===== config.mk =====
export PLATFORM = asap7
export DESIGN_NAME = route_lookup_sched
export DESIGN_NICKNAME = d
export VERILOG_FILES = /design/src/rtl/route_lookup_sched.sv
export SDC_FILE = /design/constraint.sdc
export NUM_CORES = 1
export LEC_CHECK = 0
export BUFFER_PORTS_ARGS = -buffer_cell BUFx4_ASAP7_75t_R
export CAP_MARGIN = 20
export CORE_ASPECT_RATIO = 0.5
export CORE_MARGIN = 1.5
export CORE_UTILIZATION = 63
export CORNER = TC
export CTS_CLUSTER_SIZE = 12
export DETAILED_ROUTE_END_ITERATION = 7
export GPL_ROUTABILITY_DRIVEN = 0
export PLACE_DENSITY = 0.9
export SLEW_MARGIN = 20
export SYNTH_ARGS = -nofsm -noshare
export SYNTH_HDL_FRONTEND = slang
export SYNTH_SLANG_ARGS = --single-unit
export TNS_END_PERCENT = 10

===== constraint.sdc =====
# times in ps, capacitances in fF
create_clock -name clk -period 925 [get_ports clk]
set_input_delay 185 -clock clk [delete_from_list [all_inputs] [get_ports clk]]
set_output_delay 185 -clock clk [all_outputs]
set_load 1 [all_outputs]

===== src/rtl/route_lookup_sched.sv =====
// route_lookup_sched: shared routing-table controller.
// After reset it preloads the DESTS-entry table from an external ROM (one entry
// per cycle), raises ready, then serves destination-to-port lookups from PORTS
// requesters through a single read port, one round-robin grant per cycle.
// Optional feature macro: ROUTE_TABLE_WRITE_EN adds wr_en/wr_addr/wr_data for
// runtime table updates; a write cycle grants no lookup.
//
// Lookup handshake: lk_req[i] is a level held with a stable lk_dest slice until
// lk_ack[i] is seen; lk_ack is a registered one-hot single-cycle pulse with
// lk_port valid in the same cycle. A port whose ack is high this cycle is not
// eligible, so a request still held through its ack cycle is never acked twice.
module route_lookup_sched #(
    parameter int PORTS     = 5,
    parameter int PORT_BITS = 8,
    parameter int SIZE      = 8
) (
    input  logic                          clk,
    input  logic                          reset,
    output logic [SIZE-2:0]               table_addr,
    input  logic [PORT_BITS-1:0]          table_data,
    output logic                          ready,
    input  logic [PORTS-1:0]              lk_req,
    input  logic [PORTS*(SIZE-1)-1:0]     lk_dest,
    output logic [PORTS-1:0]              lk_ack,
    output logic [PORT_BITS-1:0]          lk_port
`ifdef ROUTE_TABLE_WRITE_EN
    ,
    input  logic                          wr_en,
    input  logic [SIZE-2:0]               wr_addr,
    input  logic [PORT_BITS-1:0]          wr_data
`endif
);

    localparam int DEST_BITS = SIZE - 1;
    localparam int DESTS     = 2 ** DEST_BITS;
    localparam int RR_W      = (PORTS > 1) ? $clog2(PORTS) : 1;

    typedef enum logic {
        LOAD  = 1'b0,
        SERVE = 1'b1
    } state_t;

    state_t                 state;
    state_t                 state_next;
    logic [PORT_BITS-1:0]   route_table [DESTS];
    logic [RR_W-1:0]        rr;
    logic [RR_W-1:0]        rr_next;
    logic [RR_W-1:0]        grant_idx;
    logic                   grant_valid;
    logic [PORTS-1:0]       grant_onehot;
    logic [PORTS-1:0]       eligible;
    logic [DEST_BITS-1:0]   grant_dest;
    logic                   last_load;
    logic                   wr_active;
    int                     scan_idx;

    assign last_load = (table_addr == DEST_BITS'(DESTS - 1));

`ifdef ROUTE_TABLE_WRITE_EN
    assign wr_active = (state == SERVE) && wr_en;
`else
    assign wr_active = 1'b0;
`endif

    // State register.
    always_ff @(posedge clk) begin
        if (reset) state <= LOAD;
        else       state <= state_next;
    end

    // Next state: leave LOAD on the write of the final table entry.
    always_comb begin
        state_next = state;
        case (state)
            LOAD:    if (last_load) state_next = SERVE;
            SERVE:   state_next = SERVE;
            default: state_next = LOAD;
        endcase
    end

    // Round-robin arbiter: first eligible port at or above rr, wrapping mod PORTS.
    always_comb begin
        eligible     = lk_req & ~lk_ack;
        grant_valid  = 1'b0;
        grant_idx    = '0;
        grant_dest   = '0;
        grant_onehot = '0;
        scan_idx     = 0;
        for (int k = 0; k < PORTS; k++) begin
            scan_idx = int'(rr) + k;
            if (scan_idx >= PORTS) scan_idx = scan_idx - PORTS;
            for (int j = 0; j < PORTS; j++) begin
                if (!grant_valid && (j == scan_idx) && eligible[j]) begin
                    grant_valid     = 1'b1;
                    grant_idx       = RR_W'(j);
                    grant_dest      = lk_dest[j*DEST_BITS +: DEST_BITS];
                    grant_onehot[j] = 1'b1;
                end
            end
        end
        if (grant_idx == RR_W'(PORTS - 1)) rr_next = '0;
        else                               rr_next = grant_idx + 1'b1;
    end

    // Preload sequencing and registered lookup responses.
    always_ff @(posedge clk) begin
        if (reset) begin
            table_addr <= '0;
            ready      <= 1'b0;
            lk_ack     <= '0;
            lk_port    <= '0;
            rr         <= '0;
        end else begin
            case (state)
                LOAD: begin
                    lk_ack <= '0;
                    if (last_load) begin
                        table_addr <= '0;
                        ready      <= 1'b1;
                    end else begin
                        table_addr <= table_addr + 1'b1;
                    end
                end
                SERVE: begin
                    if (wr_active || !grant_valid) begin
                        lk_ack <= '0;
                    end else begin
                        lk_ack  <= grant_onehot;
                        lk_port <= route_table[grant_dest];
                        rr      <= rr_next;
                    end
                end
                default: lk_ack <= '0;
            endcase
        end
    end

    // Table storage: ROM preload in LOAD, optional runtime writes in SERVE; never cleared.
    always_ff @(posedge clk) begin
        if (!reset) begin
            if (state == LOAD) begin
                route_table[table_addr] <= table_data;
            end
`ifdef ROUTE_TABLE_WRITE_EN
            else if (wr_active) begin
                route_table[wr_addr] <= wr_data;
            end
`endif
        end
    end

endmodule


==> run_results.csv, run 1 <==
group,metric,value,unit
layout,final_nets,5341,
place,placedCellCount,5408,
flow_run,drv_cap,0,
timing,slew_headroom,22.6,%
logic_synthesis,netlist_area,712,µm²
pwr,peakVddDrop,2.36,mV
logic_synthesis,synthArstFlopShare,0,%
worst_setup_path,required,1001,ps
drt,wl_m4,3.07,mm
pwr,power_frac_seq,41.8,%
clock_tree,cts_tree,"built",
clock_tree,post-cts-setup-buffers,0,
worst_hold_path,hp-class,"reg2reg",
timing,period_needed,823,ps
clock_tree,clock_latency,99,ps
layout,final_util,66.3,%
drt,routed_wl,16.5,mm
logic_synthesis,yosysMostFrequentCell,"AO21x1",
logic_synthesis,synthTopCellsByArea,"DFFHQNx1 43%, AO21x1 18%, NOR2x1 13%, AND2x2 7.3%, BUFx2 4.8%",
logic_synthesis,ys_ff_latch,1049,
clock_tree,cts_num_sinks,1049,
global_routing,grt_pass1_wl,24.7,mm
timing,fin_hold_ws,54.8,ps
floorplan,io_pins,71,
pwr,switching_share,22.6,%
drt,drtIter0Drc,1423,
logic_synthesis,synth_area_leader_cell,"DFFHQNx1",
worst_setup_path,crit_arrival,899,ps
global_routing,m2_usage,32.7,%
global_routing,overflow,0,
logic_synthesis,yosys_warnings,1,
floorplan,die_width,50.5,µm
pwr,intPower,0.00267,W
pwr,power.density,4650,nW/µm²
logic_synthesis,syn_inst,5549,
timing,layout_setup_ws,102,ps
logic_synthesis,synth_common_cells,"1,505 x AO21x1, 1,049 x DFFHQNx1, 1,029 x NOR2x1",
drt,viasPerCell,8.97,
worst_setup_path,rr_endpoint,"lk_port[2]",
worst_setup_path,cp_max_fo,72,
worst_setup_path,reg2reg_depth,16,
global_routing,use_m3,28.5,%
logic_synthesis,dominantRegCellSynth,"DFFHQNx1",
layout,syn_to_final_growth,4.03,%
floorplan,dieArea,1350,µm²
drt,num_vias,49500,
drt,drt-m2-wl,5.26,mm
place,hpwl,10.4,mm
timing,rsz0062_at_grt,"no",
pwr,p_leak,724,nW
layout,fin_cells,5515,
floorplan,die_h,26.8,µm
worst_hold_path,hold_end,"ready",
clock_tree,cts-htree-levels,3,
logic_synthesis,synth_nets,5599,
pwr,pwr-share-clk,45.7,%
drt,drt-wirelength-per-cell,3.00,µm
clock_tree,clk_pin_slew,12,ps
global_routing,top_usage_layer,"M2",
timing,setup_viol,0,
clock_tree,cts_made_buffers,97,
place,io_buffers,70,
worst_setup_path,worstSetupPathType,"reg2reg",
layout,n_antenna_cell,0,
worst_setup_path,r2r-start,"rr[1]",
global_routing,grt_pass1_vias,44000,
logic_synthesis,yosysSeqAreaShare,43.0,%
timing,final.setup_skew,11.4,ps
timing,tightest_slew,248,ps
worst_setup_path,startpoint_type,"flip-flop",
clock_tree,cts-root-buf,"BUFx16f",
drt,drcViolationCount,0,
floorplan,initial_core_util,63.8,%
timing,finalCritPeriodShare,89.0,%
run_status,outcome,"completed",
logic_synthesis,synthDistinctLibCells,39,
worst_hold_path,whs_path_depth,1,
global_routing,track_usage,14.3,%
global_routing,grtUsagem4,6.14,%
timing,hold_viol_final,0,
worst_setup_path,critPathCaptureType,"flip-flop",
drt,firstDrtPassIters,7,
drt,wl_m3,7.78,mm
floorplan,core-area,1120,µm²
clock_tree,hold_buffers,0,
logic_synthesis,synth_top_cell_area_share,43.0,%
timing,setup_tns,0,ps
place,dp_slack,80.0,ps
worst_setup_path,r2r_slack,102,ps
floorplan,std_cell_rows,87,
pwr,comb_power_share,12.5,%
logic_synthesis,syn_avg_cell_area,0.128,µm²
timing,slew_viol_final,0,
timing,max_freq,1210,MHz
global_routing,grt_max_degree,106,
clock_tree,post_cts_resized,0,
clock_tree,clockBufferDepth,3,
drt,ant_nets,0,
pwr,switchingPower,0.000778,W
worst_hold_path,hp-start,"ready",
layout,layout-drive-gt1-share,25.5,%
## kinds of logic (layout without fill, tap and decap cells)
| logic type | Yosys count | in the layout | synth area share [%] |
|---|---|---|---|
| buffers and inverters | 533 | 281 | 5.44 |
| AOI/OAI and AO/OA | 2017 | 2017 | 27.4 |
| xor gates and xnor gates | 5 | 5 | 0.117 |
| DFF | 1049 | 1049 | 43.0 |
| and+or+nand+nor | 1945 | 1945 | 24.0 |
## power by group through the flow
stage	combinational, W	clock, W	sequential (W)
after floorplan	0.000357	0	0.00147
final	0.000429	0.00158	0.00144
after global placement	0.000413	0	0.00147
after detailed placement	0.000417	0	0.00147
after CTS	0.000419	0.00157	0.00144
after global routing	0.000439	0.00161	0.00144
## cells in the final DEF, fill, tap and decap left out, types with 2 or more instances in the layout
master	synthesis	final
AND2x2	591	591
AND3x1	59	59
AND4x1	9	9
AND4x2	3	3
AO211x2	4	4
AO21x1	1505	1505
AO221x1	10	10
AO222x2	5	5
AO22x1	10	10
AO32x1	23	23
AOI211x1	19	19
AOI21x1	17	17
AOI221x1	2	2
BUFx16f	0	11
BUFx24	0	91
BUFx3	21	41
BUFx4	0	70
BUFx6f	7	25
CKINVDCx16	0	2
DFFHQNx1	1049	1049
INVx1	36	36
NAND2x1	38	38
NOR2x1	1029	1029
NOR3x1	6	6
OA211x2	202	202
OA21x2	105	105
OA22x2	48	48
OA33x2	25	25
OAI21x1	16	16
OAI22x1	24	24
OR2x2	118	118
OR3x1	81	81
OR4x1	9	9
XNOR2x2	3	3
## metrics by stage
step           power [W]  area, µm²
6_report         0.00344        740
5_1_grt          0.00349        740
4_1_cts          0.00343        740
3_5_place_dp     0.00189        696
3_3_place_gp     0.00189        696
2_1_floorplan    0.00183        712
## worst max-delay path, cell delays in order, from the launching register on
cell	delay [ps]
DFFHQNx1	93
INVx1	66
OR4x1	33
AND4x2	49
AND4x2	63
AND4x2	51
AO221x1	34
AOI211x1	15
NAND2x1	27
BUFx6f	33
NAND2x1	24
BUFx3	46
OA33x2	73
OA211x2	41
OA211x2	33
OR3x1	32
AOI21x1	14
## cell type report
cell class,instances,area [µm²]
clock buffer,100,42.7
multi-input combinational,3967,367
inverter,37,1.63
timing repair buffer,139,15.2
fill,4811,376
clock inverter,5,1.52
tap,218,6.36
sequential,1049,306
## per-layer routing
metal	vias up	part of all wire, %
M1	18300	-
M2	26300	32
M3	4425	47
M4	425	19
M5	12	2.5
M6	0	0.10
M7	-	0
## worst max path at each step
stage                     cells past startpoint    endpoint  slack, ps       from
final                                        16  lk_port[2]        102      rr[1]
after global routing                         16  lk_port[0]         99      rr[1]
after CTS                                    16  lk_port[2]        143      rr[1]
after detailed placement                     17  lk_port[2]         80  lk_req[3]
after global placement                       17  lk_port[3]         78  lk_req[4]
after floorplan                              18  lk_port[0]        227  lk_req[4]
## registers in the layout, indices dropped and copies added (netlist names)
register and flops:
state 1, lk_ack 5, rr 3, route_table 1024, lk_port 8, table_addr 7
ready 1
(Power assumes the default switching activity.)
==> inputs of run 2 (changes only) <==
- CORE_UTILIZATION: 63 -> 53
- PLACE_DENSITY: 0.9 -> 0.79
==> run 2 against run 1 <==
Effect of this change: die area increased by 17%; first-iteration DRC count decreased by 16%; via count decreased by 1.2%; combinational power about the same; register-to-register slack got worse by 7 ps; global-route usage decreased by 2.1 points; total power decreased by 0.29%; clock power about the same; worst hold slack improved by 7.8 ps.
==> run_results.csv, run 2 (synthesized netlist as in run 1, its figures left out) <==
group,metric,value,unit
floorplan,core-area,1330,µm²
global_routing,grt_pass1_vias,42900,
clock_tree,post_cts_resized,0,
clock_tree,clockBufferDepth,3,
layout,final_cell_mix,"1,505 x AO21x1, 1,049 x DFFHQNx1, 1,029 x NOR2x1",
drt,firstDrtPassIters,4,
timing,rsz0062_at_grt,"no",
place,dp_slack,64.0,ps
clock_tree,cts_tree,"built",
timing,slew_headroom,14.8,%
global_routing,track_usage,12.2,%
layout,syn_to_final_growth,4.11,%
timing,layout_setup_ws,94.3,ps
drt,viasPerCell,8.76,
timing,finalCritPeriodShare,89.8,%
worst_setup_path,crit_chain,"INVx1 > OR4x1 > AND4x2 > AND4x2 > AND2x4 > NAND2x1 > OA33x2 > BUFx6f > AND2x2 > AO21x1 > AND2x2 > OR3x1 > AO32x1 > OA211x2 > OR3x1 > AOI21x1",
global_routing,grt_max_degree,94,
layout,n_antenna_cell,0,
clock_tree,cts_made_buffers,97,
clock_tree,hold_buffers,0,
timing,tightest_slew,273,ps
layout,layout-drive-gt1-share,25.5,%
clock_tree,post-cts-setup-buffers,0,
worst_setup_path,critPathCaptureType,"flip-flop",
drt,drcViolationCount,0,
flow_run,drv_cap,0,
drt,routed_wl,16.7,mm
timing,slew_viol_final,0,
pwr,p_leak,721,nW
place,io_buffers,70,
run_status,outcome,"completed",
timing,final.setup_skew,12.0,ps
floorplan,std_cell_rows,95,
floorplan,dieArea,1590,µm²
clock_tree,cts-root-buf,"BUFx16f",
layout,reg_top3,"route_table (1024), lk_port (8), table_addr (7)",
worst_setup_path,required,1000,ps
floorplan,io_pins,71,
clock_tree,clk_pin_slew,12,ps
layout,fill_cells,6178,
drt,drtIter0Drc,1197,
clock_tree,clock_latency,100,ps
drt,drt-wirelength-per-cell,3.00,µm
drt,num_vias,48900,
global_routing,grt_pass1_wl,24.7,mm
timing,setup_tns,0,ps
drt,ant_nets,0,
floorplan,die_h,28.9,µm
floorplan,die_width,54.8,µm
worst_setup_path,crit_arrival,905,ps
worst_setup_path,crit_family,"simple AND/OR/NAND/NOR gates",
global_routing,overflow,0,
pwr,peakVddDrop,2.37,mV
worst_setup_path,cp_max_fo,82,
worst_setup_path,cpMaxStageDelayCell,"DFFHQNx1",
timing,hold_viol_final,0,
timing,setup_viol,0,
clock_tree,cts_num_sinks,1049,
worst_hold_path,hp-class,"reg2reg",
timing,max_freq,1200,MHz
worst_setup_path,startpoint_type,"flip-flop",
place,hpwl,10.4,mm
layout,regMostFlops,"route_table",
pwr,power.density,4630,nW/µm²
layout,layout_commonest_cell,"AO21x1",
layout,final_nets,5336,
worst_setup_path,slowest_delay,95,ps
clock_tree,cts-htree-levels,3,
worst_setup_path,worstSetupPathType,"reg2reg",
layout,largest_register_ffs,1024,
worst_setup_path,cp.buffers_inverters,2,
floorplan,initial_core_util,53.6,%
timing,period_needed,831,ps
-- run 2: metrics by stage --
stage / utilization, % / instances / area [µm²] / total power, W / hold slack [ps]
floorplan: - / 5549 / 712 / 0.00183 / 50.8
global placement: 52.5 / 5474 / 697 / 0.00189 / 60.4
detailed placement: 52.5 / 5474 / 697 / 0.00190 / 61.5
CTS: 55.8 / 5579 / 741 / 0.00343 / 61.8
global route: 55.8 / 5579 / 741 / 0.00349 / 63.8
finish: 55.8 / 5579 / 741 / 0.00343 / 62.6
-- run 2: routing by layer --
metal	GRT usage, %	wire, µm	share of wire [%]	vias to the layer above
M7	0	0	0	-
M6	0	1	0.0060	0
M5	1.92	360	2.2	2
M4	4.26	2490	15	346
M3	24.4	7890	47	3718
M2	28.8	5970	36	26600
M1	-	-	-	18300
-- run 2: power breakdown --
part	switching (W)	internal [W]	total, W
Sequential	0.0000288	0.00141	0.00144
Clock	0.000522	0.00104	0.00156
Combinational	0.000229	0.000201	0.000430
Total	0.000780	0.00265	0.00343
-- run 2: cell type report --
cell class,count,area (µm²),share of cell area [%]
timing repair buffer,134,14.1,1.91
sequential,1049,306,41.3
tap,287,8.37,1.13
inverter,37,1.63,0.220
multi-input combinational,3967,367,49.5
clock inverter,6,1.60,0.216
clock buffer,99,42.3,5.70
-- run 2: final timing paths --
check | slack, ps | to | startpoint | cells past startpoint
max | 94 | lk_port[0] | rr[1] | 16
min | 63 | ready | ready | 1
max reg2reg | 94 | lk_port[0] | rr[1] | 16
min reg2reg | 63 | ready | ready | 1
==> inputs of run 3 (changes only) <==
- RECOVER_POWER: not set -> 25
==> run 3 against run 2 <==
Effect of this change: the run now ends with max-slew violations unresolved; clock power about the same; final cell count unchanged; die area unchanged; fmax decreased by 1.5%; largest power group unchanged; global-route usage unchanged; design area about the same; critical path type unchanged; sequential power about the same; register-to-register slack got worse by 13 ps; clock-buffer cell count unchanged; setup slack got worse by 13 ps; sequential share of layout area about the same.
==> run_results.csv, run 3 (synthesized netlist as in run 1, its figures left out) <==
group,metric,value,unit
drt,wl_m3,7.88,mm
worst_setup_path,crit_chain,"INVx1 > OR4x1 > AND4x2 > AND4x2 > AND2x4 > NAND2x1 > OA33x2 > BUFx6f > AND2x2 > AO21x1 > AND2x2 > OR3x1 > AO32x1 > OA211x2 > OR3x1 > AOI21x1",
drt,num_vias,49000,
drt,viasPerCell,8.78,
place,placedInstanceArea,697,µm²
pwr,peakVddDrop,2.36,mV
layout,layout-drive-gt1-share,25.5,%
worst_setup_path,critPathCaptureType,"flip-flop",
global_routing,grtUsagem4,4.26,%
layout,multi_input_area,367,µm²
timing,tightest_slew,365,ps
global_routing,top_usage_layer,"M2",
global_routing,grt_pass1_wl,24.7,mm
clock_tree,post-cts-setup-buffers,0,
timing,setup_tns,0,ps
floorplan,io_pins,71,
global_routing,use_m3,24.4,%
clock_tree,clock_latency,99,ps
place,io_buffers,70,
worst_setup_path,crit_arrival,919,ps
layout,final_cell_area,741,µm²
drt,ant_nets,0,
worst_setup_path,cp_max_fo,82,
timing,hold_viol_final,0,
run_status,outcome,"finished with violations",
worst_setup_path,required,1001,ps
worst_setup_path,worstSetupPathType,"reg2reg",
pwr,pwr-share-clk,45.6,%
layout,reg_top3,"route_table (1024), lk_port (8), table_addr (7)",
floorplan,dieArea,1590,µm²
timing,period_needed,843,ps
pwr,power.density,4640,nW/µm²
drt,routed_wl,16.7,mm
timing,final.setup_skew,11.1,ps
worst_setup_path,startpoint_type,"flip-flop",
floorplan,std_cell_rows,95,
clock_tree,cts-htree-levels,3,
timing,slew_viol_final,118,
floorplan,core-area,1330,µm²
clock_tree,cts_num_sinks,1049,
pwr,p_leak,721,nW
floorplan,die_h,28.9,µm
clock_tree,hold_buffers,0,
flow_run,drv_cap,0,
drt,firstDrtPassIters,4,
timing,finalCritPeriodShare,91.2,%
global_routing,m2_usage,28.8,%
clock_tree,cts_tree,"built",
worst_setup_path,r2r_slack,82,ps
pwr,intPower,0.00265,W
layout,fill_cells,6182,
worst_hold_path,hp-class,"reg2reg",
timing,slew_headroom,-13.9,%
worst_setup_path,slowest_delay,96,ps
pwr,switching_share,22.7,%
clock_tree,clk_pin_slew,12,ps
pwr,switchingPower,0.000780,W
drt,drcViolationCount,0,
global_routing,track_usage,12.2,%
clock_tree,cts_made_buffers,97,
timing,rsz0062_at_grt,"no",
place,hpwl,10.4,mm
floorplan,initial_core_util,53.6,%
run_status,violations,"max-slew violations",
global_routing,grt_pass1_vias,42900,
layout,final_cell_mix,"1,505 x AO21x1, 1,049 x DFFHQNx1, 1,029 x NOR2x1",
pwr,comb_power_share,12.5,%
layout,largest_register_ffs,1024,
layout,final_nets,5336,
clock_tree,post_cts_resized,0,
floorplan,die_width,54.8,µm
drt,wl_m4,2.44,mm
timing,max_freq,1190,MHz
layout,ff_latch_area,306,µm²
pwr,power_frac_seq,41.9,%
clock_tree,clockBufferDepth,3,
layout,syn_to_final_growth,4.09,%
layout,regMostFlops,"route_table",
global_routing,grt_max_degree,94,
clock_tree,cts-root-buf,"BUFx16f",
layout,n_antenna_cell,0,
timing,setup_viol,0,
layout,layout_commonest_cell,"AO21x1",
worst_setup_path,cpMaxStageDelayCell,"DFFHQNx1",
drt,drt-wirelength-per-cell,2.99,µm
drt,drtIter0Drc,1211,
global_routing,overflow,0,
drt,drt-m2-wl,6.01,mm
-- run 3: layout make-up --
class,count,share of cell area (%)
Clock buffer,99,5.70
Clock inverter,6,0.216
Inverter,37,0.220
Multi-Input combinational cell,3967,49.6
Sequential cell,1049,41.3
Tap cell,287,1.13
Timing Repair Buffer,134,1.89
-- run 3: critical path, delay by kind of cell (launching register included) --
kind                   cells  cell delay (ps)
and+or+nand+nor            9              339
AOI/OAI and AO/OA          5              191
buffers and inverters      2              115
DFF                        1               96
-- run 3: final timing paths --
check                           start  cells after the start          to
worst max-delay path            rr[1]                     16  lk_port[0]
worst min-delay path            ready                      1       ready
worst max register to register  rr[1]                     16  lk_port[0]
worst min register to register  ready                      1       ready
-- run 3: per-stage QoR --
| stage | total power [W] | cells | hold slack, ps | utilization, % | setup slack, ps |
|---|---|---|---|---|---|
| finish | 0.00343 | 5579 | 61.6 | 55.8 | 81.7 |
| global route | 0.00349 | 5579 | 63.8 | 55.8 | 92.5 |
| CTS | 0.00343 | 5579 | 61.8 | 55.8 | 125 |
| detailed placement | 0.00190 | 5474 | 61.5 | 52.5 | 64.0 |
| global placement | 0.00189 | 5474 | 60.4 | 52.5 | 68.1 |
| floorplan | 0.00183 | 5549 | 50.8 | - | 227 |
-- run 3: per-layer routing --
metal	share of wire [%]	vias up
M1	-	18300
M2	36	26700
M3	47	3622
M4	15	379
M5	2.2	14
M6	0.036	0
M7	0	-
-- run 3: power by group through the flow --
stage	registers (W)	clock network (W)	logic, W
2_1_floorplan	0.00147	0	0.000357
3_3_place_gp	0.00147	0	0.000420
3_5_place_dp	0.00147	0	0.000421
4_1_cts	0.00144	0.00156	0.000423
5_1_grt	0.00144	0.00161	0.000441
6_report	0.00144	0.00156	0.000430
